### src/rtl/sbox6_serial_layer.sv
// sbox6_serial_layer
// Serial substitution layer. A block of NWORDS 6-bit words passes through
// one shared external combinational S-box, one word per clock. The block
// is held in a shift register. Each RUN cycle presents the lowest word to
// the S-box and inserts the S-box result at the top. After NWORDS shifts,
// every word is back in its original position, now substituted.
// The S-box path is a single cycle: dreg[5:0] -> sbox_y -> top word of dreg.

module sbox6_serial_layer #(
    parameter int NWORDS = 6
) (
    input  logic                  clk,
    input  logic                  rst,
    input  logic                  in_valid,
    output logic                  in_ready,
    input  logic [6*NWORDS-1:0]   in_data,
    output logic [5:0]            sbox_x,
    input  logic [5:0]            sbox_y,
    output logic                  out_valid,
    input  logic                  out_ready,
    output logic [6*NWORDS-1:0]   out_data
);

    localparam int W  = 6 * NWORDS;
    localparam int CW = (NWORDS > 1) ? $clog2(NWORDS) : 1;
    localparam logic [CW-1:0] LAST = CW'(NWORDS - 1);

    localparam logic [1:0] S_IDLE = 2'd0;
    localparam logic [1:0] S_RUN  = 2'd1;
    localparam logic [1:0] S_DONE = 2'd2;

    logic [1:0]    r_state;
    logic [W-1:0]  r_dreg;
    logic [CW-1:0] r_cnt;
    logic [W-1:0]  w_shifted;

    // Next dreg value during RUN: shift right one word, with the S-box result entering at the top
    generate
        if (NWORDS == 1) begin : g_single
            assign w_shifted = sbox_y;
        end else begin : g_multi
            assign w_shifted = {sbox_y, r_dreg[W-1:6]};
        end
    endgenerate

    // Control FSM: accept in IDLE, shift NWORDS times in RUN, hold the result in DONE until taken
    always_ff @(posedge clk or posedge rst) begin
        if (rst) begin
            r_state <= S_IDLE;
            r_dreg  <= '0;
            r_cnt   <= '0;
        end else begin
            case (r_state)
                S_IDLE: begin
                    if (in_valid) begin
                        r_dreg  <= in_data;
                        r_cnt   <= '0;
                        r_state <= S_RUN;
                    end
                end
                S_RUN: begin
                    r_dreg <= w_shifted;
                    r_cnt  <= r_cnt + 1'b1;
                    if (r_cnt == LAST) begin
                        r_state <= S_DONE;
                    end
                end
                S_DONE: begin
                    if (out_ready) begin
                        r_state <= S_IDLE;
                    end
                end
                default: begin
                    r_state <= S_IDLE;
                end
            endcase
        end
    end

    // Handshake outputs depend on state only, so out_ready never reaches in_ready combinationally
    assign in_ready  = (r_state == S_IDLE);
    assign out_valid = (r_state == S_DONE);
    assign out_data  = r_dreg;

    // The S-box input is parked at zero outside RUN so the external S-box does not toggle
    assign sbox_x = (r_state == S_RUN) ? r_dreg[5:0] : 6'h00;

endmodule

### config.mk
export PLATFORM = ihp-sg13g2
export DESIGN_NAME = sbox6_serial_layer
export DESIGN_NICKNAME = d
export VERILOG_FILES = /design/src/rtl/sbox6_serial_layer.sv
export SDC_FILE = /design/constraint.sdc
export NUM_CORES = 1
export LEC_CHECK = 0
export ABC_AREA = 1
export ABC_CLOCK_PERIOD_IN_PS = 1400
export BUFFER_PORTS_ARGS = -buffer_cell sg13g2_buf_1
export CAP_MARGIN = 25
export CORE_MARGIN = 22
export CORE_UTILIZATION = 50
export CTS_CLUSTER_DIAMETER = 200
export CTS_CLUSTER_SIZE = 7
export DETAILED_ROUTE_END_ITERATION = 7
export PLACE_DENSITY = 0.78
export SLEW_MARGIN = 20
export SYNTH_ARGS = -nofsm -noshare
export SYNTH_HDL_FRONTEND = slang
export SYNTH_SLANG_ARGS = --single-unit
### constraint.sdc
create_clock -name clk -period 1.4 [get_ports clk]
set_input_delay 0.14 -clock clk [delete_from_list [all_inputs] [get_ports clk]]
set_output_delay 0.14 -clock clk [all_outputs]
set_load 0.01 [all_outputs]
== Yosys cells after proc, flatten, opt, wreduce, memory -nomap -nowiden ==
Cells that the tools add are included.

* Mux-type cells: 9
* Reductions and logical operators: 4
* Eq/ne operators: 6
* $add $sub $neg: 1

{| class="wikitable"
|+ Operators with widths
! cell !! number
|-
| $pmux W36 S2 || 1
|-
| $mux W36 || 1
|-
| $mux W2 || 3
|-
| $mux W6 || 1
|-
| $pmux W2 S3 || 1
|-
| $pmux W3 S2 || 1
|-
| $ne A2 B2 Y1 const B || 2
|-
| $add A3 B1 Y3 const B || 1
|-
| $eq A3 B3 Y1 const B || 1
|-
| $mux W3 || 1
|-
| $reduce_and A3 Y1 || 1
|-
| $eq A2 B1 Y1 const B || 1
|-
| $eq A2 B2 Y1 const B || 1
|-
| $logic_not A2 Y1 || 1
|-
| $ne A2 B1 Y1 const B || 1
|-
| $reduce_and A2 Y1 || 1
|-
| $reduce_bool A2 Y1 || 1
|}

* Output and inout bits: 44
* Register bits: 41
* Logic and storage cells: 23

== Depth between registers and ports, before layout ==
Gate-level depths: netlist of the first run.

* Depth after elaboration: 3
* Gate-level depth with buffers: 7
* Gate-level depth less buffers: 6

== Least setup slack after synthesis of the first run ==
Ideal clock, no wire load.

* Path kind: register to register
* Start: reg r_state[0]
* End: reg r_dreg[30] (netlist: out_data[30])
* Arrival: 0.656 ns
* Clock period less this slack: 0.781 ns
* Setup time: 0.124 ns
* Path slack: 0.619 ns
* Path buffers: 3
* Stages on the path, launching flop included: 7
* Path through: dfrbpq_1 -> nand2_2 -> buf_8 -> buf_16 -> buf_8 -> o21ai_1 -> a21oi_1

* Longest elaborated chain between the ends: 3
* Elaborated cells between the ends (all ways): 6
* Those cells by class: 2 x eq/ne; 1 x mux; 3 x reduce/logical

{| class="wikitable"
|+ RTL lines
! element !! line !! source
|-
| start: declaration || 32 || <nowiki>logic [1:0] r_state;</nowiki>
|-
| start signal: assignment || 49 || <nowiki>r_state <= S_IDLE;</nowiki>
|-
| start signal: assignment || 58 || <nowiki>r_state <= S_RUN;</nowiki>
|-
| start signal: assignment || 65 || <nowiki>r_state <= S_DONE;</nowiki>
|-
| $eq A2 B1 Y1 / $logic_not A2 Y1 (equally long branches) || 53 || <nowiki>case (r_state)</nowiki>
|-
| $reduce_bool A2 Y1 (no source line) / $ne A2 B2 Y1 (equally long branches) || -- ||
|-
| $reduce_and A2 Y1 (no source line) || -- ||
|-
| end signal: assignment || 56 || <nowiki>r_dreg <= in_data;</nowiki>
|-
| end signal: assignment || 62 || <nowiki>r_dreg <= w_shifted;</nowiki>
|-
| end: declaration || 33 || <nowiki>logic [W-1:0] r_dreg;</nowiki>
|}

Several ways; a longest one is shown, not always the timed one.
A chain may end at the register's enable or synchronous reset.

== Worst setup path after layout of the first run ==
* Start: reg r_state[0]
* End: out sbox_x[0]

* Longest elaborated chain between the ends: 2

{| class="wikitable"
|+ RTL lines
! element !! line !! source
|-
| $eq A2 B1 Y1 || 86 || <nowiki>assign sbox_x = (r_state == S_RUN) ? r_dreg[5:0] : 6'h00;</nowiki>
|-
| $mux W6 || 86 ||
|-
| end: declaration || 17 || <nowiki>output logic [5:0] sbox_x,</nowiki>
|}

Every way passes these cells.

==> flow_summary.toml, run 1 <==
[clocking]
cts_tree = "built"
numCtsBuffers = 9
ctsResizeCount = 0
clock_path_buffers = 2
cts_hold_buffers = 0
root_buffer = "buf_4"
htreeDepth = 3
cts.sinks = 41
cts_setup_buffers = 0
cts.reportedPaths.clkPinSlew_ns = 0.04
insertion_delay_ns = 0.23

[global_routing]
grt_pass1_wl_um = 12600
grt_max_degree = 9
antenna_found_initial = 0
grt_overflow_total = 0
grt_usage = 0.0663
first_global_vias = 1966

[timing]
tns_ns = 0
worstMarginPinSlew_ns = 0.210
clock.fmax_ghz = 0.914
timing.final.crit_period_ns = 1.09
worst_slack_ns = 0.306
fanout_violations = 0
slew_headroom = 0.916
hold_viol = 0
skew_ns = 0.00267
slew_violations = 0
setup_viol = 0
finalCritPeriodShare = 0.781
rsz0062_at_grt = "false"

[detailed_routing]
vias_per_cell = 5.46
routedWlPerCell_um = 23.0
wl_metal3_um = 3830
drt_iter0_markers = 73
wl_metal2_um = 4310
metal4_length_um = 105
dr.pass1.iters = 4
num_vias = 1954
top_layer_used = "Metal4"
drc = 0
totalWireLength_um = 8240
antenna_left = 0

[floorplanning]
initial_core_util = 0.525
ioPinCount = 90
die_h_um = 131
die-area_mm2 = 0.0172
num_rows = 22
well_tap_count = 0
dieWidth_um = 131
coreArea_mm2 = 0.00722

[setup_path]
crit_family = "buffers and inverters"
critPathMaxStageDelay_ns = 0.24
worst_path_most_repeated_cell = "buf_1"
cp.arrival_ns = 0.95
cp-start-kind = "register"
cp_max_fo = 8
criticalPathCategory = "register to primary output"
crit_chain = "nand2_2, buf_1, nor2b_1, buf_1"
end_kind = "primary output"
cp_slowest_cell = "dfrbpq_1"
critPathBufInv = 2
worstPathRequired_ns = 1.26

[power_and_ir_drop]
p_leak_nw = 188
p_per_area_mw_per_mm2 = 1050
max-vdd-ir-drop_v = 0.00990

[logic_synthesis]
seq_area_frac_synth = 0.530
syn-num-nets = 282
yosys_warnings = 1
syn_area_mm2 = 0.00379
synth-seq-cells = 41
yosys.area.top_type_share = 0.530
syn_avg_cell_area_um2 = 16.1
ys_types = 17
synth_top_area_cell = "dfrbpq_1"
postSynthCellCount = 236
synth.area.top_cells = "dfrbpq_1, a21oi_1, o21ai_1"

[placement]
pre_cts_ws_ns = 0.386
hpwl_um = 6760
portBuffers = 89
routabilityCongestion = 0.574

[layout]
fillCellCount = 385
nets = 399
layout_commonest_cell = "buf_1"
area_growth_pct = 21.0
diodes = 0
most-common-layout-cells = "buf_1, dfrbpq_1, nor2_1, a21oi_1, o21ai_1"
drive_gt1_frac = 0.0391

[job]
drv_cap = 0

[status]
status = "completed"

[worst_hold_path]
hp-class = "input pin to register"
stage by stage:
step	instances	cell area, um^2	total power [mW]	hold WS [ns]	util
floorplan	236	3790	3.86	0.256	-
global placement	342	4420	4.29	0.276	0.612
detailed placement	342	4420	4.34	0.284	0.612
CTS	358	4590	4.87	0.113	0.635
global route	358	4590	5.17	0.115	0.635
finish	358	4590	4.84	0.119	0.635
flip-flops by register name, summed over array words and instances, names as in the netlist:
name and cells:
r_cnt 3, r_state 2, out_data 36
worst reg2reg max path: cells and delay by family (launching register included):
family / cells / stage delay (ns)
and+or+nand+nor: 2 / 0.18
DFF: 1 / 0.23
AOI/OAI and AO/OA: 2 / 0.14
buffers and inverters: 3 / 0.38
worst paths after layout:
path | from | endpoint | slack [ns] | cells past startpoint
max | r_state[0] | sbox_x[0] | 0.31 | 4
min | out_ready | r_state[1] | 0.12 | 4
max reg2reg | r_state[1] | out_data[29] | 0.36 | 7
min reg2reg | r_cnt[2] | r_cnt[2] | 0.30 | 1
max in group asynchronous | rst | out_data[4] | 0.80 | 4
min in group asynchronous | rst | out_data[22] | 0.25 | 2
Yosys cell counts, drive strengths merged:
library cell,instances
a21oi,40
buf,17
nor2,40
nand2b,36
dfrbpq,41
nand2,7
nor3,2
nand3,2
o21ai,38
nor2b,6
inv,7
area by class of cell:
| type | count | area, um^2 | area share |
|---|---|---|---|
| Multi-Input combinational cell | 171 | 1470 | 0.320 |
| Clock inverter | 7 | 38.1 | 0.00830 |
| Clock buffer | 9 | 131 | 0.0285 |
| Sequential cell | 41 | 2010 | 0.438 |
| Inverter | 7 | 43.5 | 0.00949 |
| Timing Repair Buffer | 123 | 898 | 0.196 |
cell families after synthesis:
group	share of synthesized area
AOI/OAI and AO/OA	0.187
DFF	0.530
buffers and inverters	0.0828
and+or+nand+nor	0.201
power by group:
part           internal [mW]  switching (mW)
clock                  0.251           0.274
combinational          0.654            1.05
sequential              2.33           0.274
total                   3.24            1.60
layer usage:
metal | vias to the layer above | GRT usage
Metal5 | - | 0
Metal4 | 0 | 0
Metal3 | 22 | 0.107
Metal2 | 880 | 0.165
Metal1 | 1052 | -
Note: power is estimated with default switching activity, not from simulation.
==> inputs of run 2 (changes only) <==
--- a/config.mk
+++ b/config.mk
@@ -6,15 +6,15 @@
 export NUM_CORES = 1
 export LEC_CHECK = 0
 export ABC_AREA = 1
-export ABC_CLOCK_PERIOD_IN_PS = 1400
+export ABC_CLOCK_PERIOD_IN_PS = 1000
 export BUFFER_PORTS_ARGS = -buffer_cell sg13g2_buf_1
 export CAP_MARGIN = 25
 export CORE_MARGIN = 22
-export CORE_UTILIZATION = 50
+export CORE_UTILIZATION = 45
 export CTS_CLUSTER_DIAMETER = 200
 export CTS_CLUSTER_SIZE = 7
 export DETAILED_ROUTE_END_ITERATION = 7
-export PLACE_DENSITY = 0.78
+export PLACE_DENSITY = 0.74
 export SLEW_MARGIN = 20
 export SYNTH_ARGS = -nofsm -noshare
 export SYNTH_HDL_FRONTEND = slang
==> constraint.sdc (replaced) <==
create_clock -name clk -period 1 [get_ports clk]
set_input_delay 0.1 -clock clk [delete_from_list [all_inputs] [get_ports clk]]
set_output_delay 0.1 -clock clk [all_outputs]
set_load 0.01 [all_outputs]
==> run 2 against run 1 <==
Against the previous run: critical path depth up 2; combinational power up 65%; global-route usage down 0.38 points; final area up 4.9%; sequential power up 40%; register-to-register slack worse by 0.33 ns.
==> flow_summary.toml, run 2 (same netlist as run 1, synthesis figures left out) <==
[detailed_routing]
dr.pass1.iters = 4
num_vias = 1935
drc = 0
vias_per_cell = 5.26
drt_iter0_markers = 78
antenna_left = 0
routedWlPerCell_um = 23.1
totalWireLength_um = 8500

[placement]
routabilityCongestion = 0.557
portBuffers = 89
dp_cells = 346
hpwl_um = 6820
pre_cts_ws_ns = -0.00744

[timing]
slew_headroom = 0.915
timing.final.crit_period_ns = 0.987
setup_viol = 0
skew_ns = 0.00377
fanout_violations = 0
slew_violations = 0
worst_slack_ns = 0.0128
hold_viol = 0
clock.fmax_ghz = 1.01
worstMarginPinSlew_ns = 0.212
finalCritPeriodShare = 0.987
rsz0062_at_grt = "true"

[layout]
drive_gt1_frac = 0.111
nets = 409
layout_commonest_cell = "buf_1"
most-common-layout-cells = "buf_1, nor2_1, a21oi_1, dfrbpq_1, o21ai_1"
largest_register_ffs = 36
final_cells = 368
final_core_util = 0.579
diodes = 0
area_growth_pct = 26.9

[global_routing]
grt_overflow_total = 0
first_global_vias = 1893
grt_pass1_wl_um = 12300
grt_max_degree = 9
antenna_found_initial = 0
grt_usage = 0.0625

[setup_path]
critPathMaxStageDelay_ns = 0.21
crit_family = "buffers and inverters"
worstPathRequired_ns = 0.90
r2r_start = "r_state[1]"
cp_slowest_cell = "dfrbpq_2"
reg2reg_depth = 8
cp.arrival_ns = 0.89
cp_max_fo = 8
r2r_end = "out_data[5]"
worst_path_most_repeated_cell = "buf_8"
end_kind = "primary output"
regToRegSetupSlack_ns = 0.03
cp-start-kind = "register"
crit_chain = "inv_4, nand2_2, buf_8, buf_8, nor2b_1, buf_2"
criticalPathCategory = "register to primary output"
cp-startpoint = "r_state[1]"
critPathBufInv = 4

[floorplanning]
dieWidth_um = 136
num_rows = 24
well_tap_count = 0
die-area_mm2 = 0.0184
die_h_um = 136
coreArea_mm2 = 0.00832
ioPinCount = 90
initial_core_util = 0.456

[clocking]
cts_hold_buffers = 0
insertion_delay_ns = 0.23
root_buffer = "buf_4"
cts.sinks = 41
cts_tree = "built"
clock_path_buffers = 2
numCtsBuffers = 9
htreeDepth = 3
cts.reportedPaths.clkPinSlew_ns = 0.04

[worst_hold_path]
hold_start = "out_ready"
hp-class = "input pin to register"
min_to = "r_state[1]"
min_path_cells = 4

[status]
status = "completed"

[power_and_ir_drop]
p_leak_nw = 245
p_per_area_mw_per_mm2 = 1500
p_total_mw = 7.19
max-vdd-ir-drop_v = 0.0103

[job]
drv_cap = 0
==> run 2: worst max path at each step <==
stage,endpoint,slack (ns),depth (start not counted)
detailed placement,out_data[5],-0.007,6
CTS,sbox_x[2],-0.0001,6
finish,sbox_x[0],0.01,6
global placement,out_data[28],0.1,7
floorplan,out_data[30],0.22,6
global route,sbox_x[0],-0.04,6
==> run 2: what timing repair did <==
action | 4_1_cts | 5_1_grt
setup buffers | 0 | 6
resized for setup | 12 | 13
setup endpoints to repair | 7 | 13
pin swaps | 0 | 1
==> run 2: cell type report <==
class,count,area (um^2)
fill,474,3510
sequential,41,2010
multi-input combinational,171,1480
timing repair buffer,133,1100
clock buffer,9,131
inverter,7,47.2
clock inverter,7,38.1
==> run 2: where the power goes <==
group	total, mW	switching (mW)	internal (mW)
Combinational	2.81	1.57	1.24
Sequential	3.66	0.386	3.28
Clock	0.717	0.366	0.351
==> run 2: stage by stage <==
step	TNS [ns]	instance area [um^2]	hold slack, ns
6_report	0	4810	0.0749
3_3_place_gp	0	4480	0.285
2_1_floorplan	0	3790	0.216
5_1_grt	-0.315	4810	0.0834
4_1_cts	-0.000143	4690	0.0676
3_5_place_dp	-0.00744	4480	0.294
==> run 2: worst min-delay path, delay by kind of cell <==
family / cells / cell delay [ns]
simple gates: 2 / 0.09
buf+inv: 2 / 0.08
==> run 2: per-layer routing <==
| layer | wire [um] | track usage | up-vias |
|---|---|---|---|
| Metal5 | 0 | 0 | - |
| Metal4 | 136 | 0 | 0 |
| Metal3 | 3840 | 0.0982 | 27 |
| Metal2 | 4520 | 0.160 | 832 |
| Metal1 | - | - | 1076 |
==> inputs of run 3 (changes only) <==
--- a/config.mk
+++ b/config.mk
@@ -9,12 +9,14 @@
 export ABC_CLOCK_PERIOD_IN_PS = 1000
 export BUFFER_PORTS_ARGS = -buffer_cell sg13g2_buf_1
 export CAP_MARGIN = 25
+export CELL_PAD_IN_SITES_DETAIL_PLACEMENT = 1
+export CELL_PAD_IN_SITES_GLOBAL_PLACEMENT = 2
 export CORE_MARGIN = 22
-export CORE_UTILIZATION = 45
+export CORE_UTILIZATION = 28
 export CTS_CLUSTER_DIAMETER = 200
 export CTS_CLUSTER_SIZE = 7
 export DETAILED_ROUTE_END_ITERATION = 7
-export PLACE_DENSITY = 0.74
+export PLACE_DENSITY_LB_ADDON = 0.15
 export SLEW_MARGIN = 20
 export SYNTH_ARGS = -nofsm -noshare
 export SYNTH_HDL_FRONTEND = slang
==> constraint.sdc (replaced) <==
create_clock -name clk -period 1 [get_ports clk]
set_input_delay 0.1 -clock clk [delete_from_list [all_inputs] [get_ports clk]]
set_output_delay 0.1 -clock clk [all_outputs]
set_load 0.05 [all_outputs]
==> run 3 against run 2 <==
Against the previous run: critical path depth fell by 2; final cell count fell by 0.54%; final area rose by 1.2%; sequential share of layout area fell by 0.48 points; critical path type unchanged; count of clock-buffer cells in the layout did not move.
==> flow_summary.toml, run 3 (same netlist as run 1, synthesis figures left out) <==
[timing]
worstMarginPinSlew_ns = 0.241
timing.final.crit_period_ns = 0.944
finalCritPeriodShare = 0.944
fanout_violations = 0
whs_ns = 0.0828
hold_viol = 0
slew_violations = 0
clock.fmax_ghz = 1.06
setup_viol = 0
rsz0062_at_grt = "true"
skew_ns = 0.00392
slew_headroom = 0.904

[setup_path]
crit_chain = "inv_4, buf_1, nor2_1, buf_1"
worstPathRequired_ns = 0.90
cp.arrival_ns = 0.84
critPathMaxStageDelay_ns = 0.23
end_kind = "primary output"
cp_slowest_cell = "buf_1"
cp-start-kind = "register"
worst_path_most_repeated_cell = "buf_1"
criticalPathCategory = "register to primary output"
cp_max_fo = 4

[placement]
dpl-instance-area_mm2 = 0.00456
dp_cells = 342
portBuffers = 89
routabilityCongestion = 0.555
hpwl_um = 7770

[job]
drv_cap = 0

[power_and_ir_drop]
pwr-share-clk = 0.086
p_leak_nw = 509
p_comb_frac = 0.486
power_switching_mw = 3.52
switching_share = 0.413
max-vdd-ir-drop_v = 0.0108
power_frac_seq = 0.428
internal_power_mw = 5.02
p_per_area_mw_per_mm2 = 1750

[layout]
area_growth_pct = 28.4
drive_gt1_frac = 0.117
nets = 407
most-common-layout-cells = "buf_1, nor2_1, a21oi_1, dfrbpq_1, o21ai_1"
final_cells = 366
largest_register_ffs = 36
layout_commonest_cell = "buf_1"
diodes = 0
final_area_mm2 = 0.00487

[detailed_routing]
vias_per_cell = 5.34
drc = 0
antenna_left = 0
routedWlPerCell_um = 25.5
dr.pass1.iters = 4
drt_iter0_markers = 44
totalWireLength_um = 9330
num_vias = 1954

[clocking]
root_buffer = "buf_4"
cts.reportedPaths.clkPinSlew_ns = 0.05
cts.sinks = 41
cts_tree = "built"
htreeDepth = 3
numCtsBuffers = 9
clock_path_buffers = 2
insertion_delay_ns = 0.23

[floorplanning]
well_tap_count = 0
die-area_mm2 = 0.0257
coreArea_mm2 = 0.0132
dieWidth_um = 160
die_h_um = 160
num_rows = 30
ioPinCount = 90
initial_core_util = 0.288

[global_routing]
antenna_found_initial = 0
grt_pass1_wl_um = 14300
grt_usage = 0.0495
grt_max_degree = 9
first_global_vias = 2187
grt_overflow_total = 0

[worst_hold_path]
hp-class = "input pin to register"

[status]
status = "completed"
-- run 3: cell types whose count changed in the layout (fill, tap and decap cells not counted), sizes merged --
| cell | delta |
|---|---|
| buf | -2 |
-- run 3: worst paths after layout --
kind,start,endpoint,slack [ns],cells after the start
min in group asynchronous,rst,out_data[27],0.13,2
max reg2reg,r_state[1],out_data[10],0.09,8
min reg2reg,r_cnt[2],r_cnt[2],0.29,1
min,out_ready,r_state[1],0.08,4
max in group asynchronous,rst,out_data[28],0.56,4
max,r_state[1],out_valid,0.06,4
-- run 3: worst max-delay path, delay by kind of cell (launching register included) --
| kind | cells | cell delay (ns) |
|---|---|---|
| DFF | 1 | 0.20 |
| buffers and inverters | 3 | 0.32 |
| and+or+nand+nor | 1 | 0.09 |
-- run 3: per-layer routing --
| metal | vias to the layer above | GRT usage | routed length, um |
|---|---|---|---|
| Metal4 | 0 | 0 | 9 |
| Metal5 | - | 0 | 0 |
| Metal2 | 879 | 0.112 | 4680 |
| Metal1 | 1071 | - | - |
| Metal3 | 4 | 0.0884 | 4640 |
-- run 3: final cells by class --
type                            count  area (um^2)
Fill cell                         984         8300
Inverter                            7         45.4
Multi-Input combinational cell    171         1480
Clock inverter                      7         38.1
Sequential cell                    41         2010
Timing Repair Buffer              131         1160
Clock buffer                        9          131
-- run 3: timing repair --
item | in CTS | in global routing
setup buffers | 4 | 4
hold buffers | 0 | 0
pin swaps | 0 | 2
gates resized for setup | 6 | 12
setup endpoints to repair | 2 | 20
-- run 3: power groups by stage --
stage | sequential, mW | clock, mW | combinational (mW)
floorplan | 4.68 | 0 | 1.90
global placement | 3.69 | 0 | 3.91
detailed placement | 3.70 | 0 | 3.96
CTS | 3.67 | 0.770 | 4.06
global route | 3.73 | 0.826 | 4.52
finish | 3.65 | 0.736 | 4.15
-- run 3: stage by stage --
stage | utilization | total power, mW | setup WS (ns) | TNS [ns]
2_1_floorplan | - | 6.58 | 0.0339 | 0
3_3_place_gp | 0.346 | 7.60 | 0.0895 | 0
3_5_place_dp | 0.346 | 7.65 | 0.0559 | 0
4_1_cts | 0.363 | 8.50 | 0.0155 | 0
5_1_grt | 0.370 | 9.08 | -0.0147 | -0.0320
6_report | 0.370 | 8.54 | 0.0559 | 0
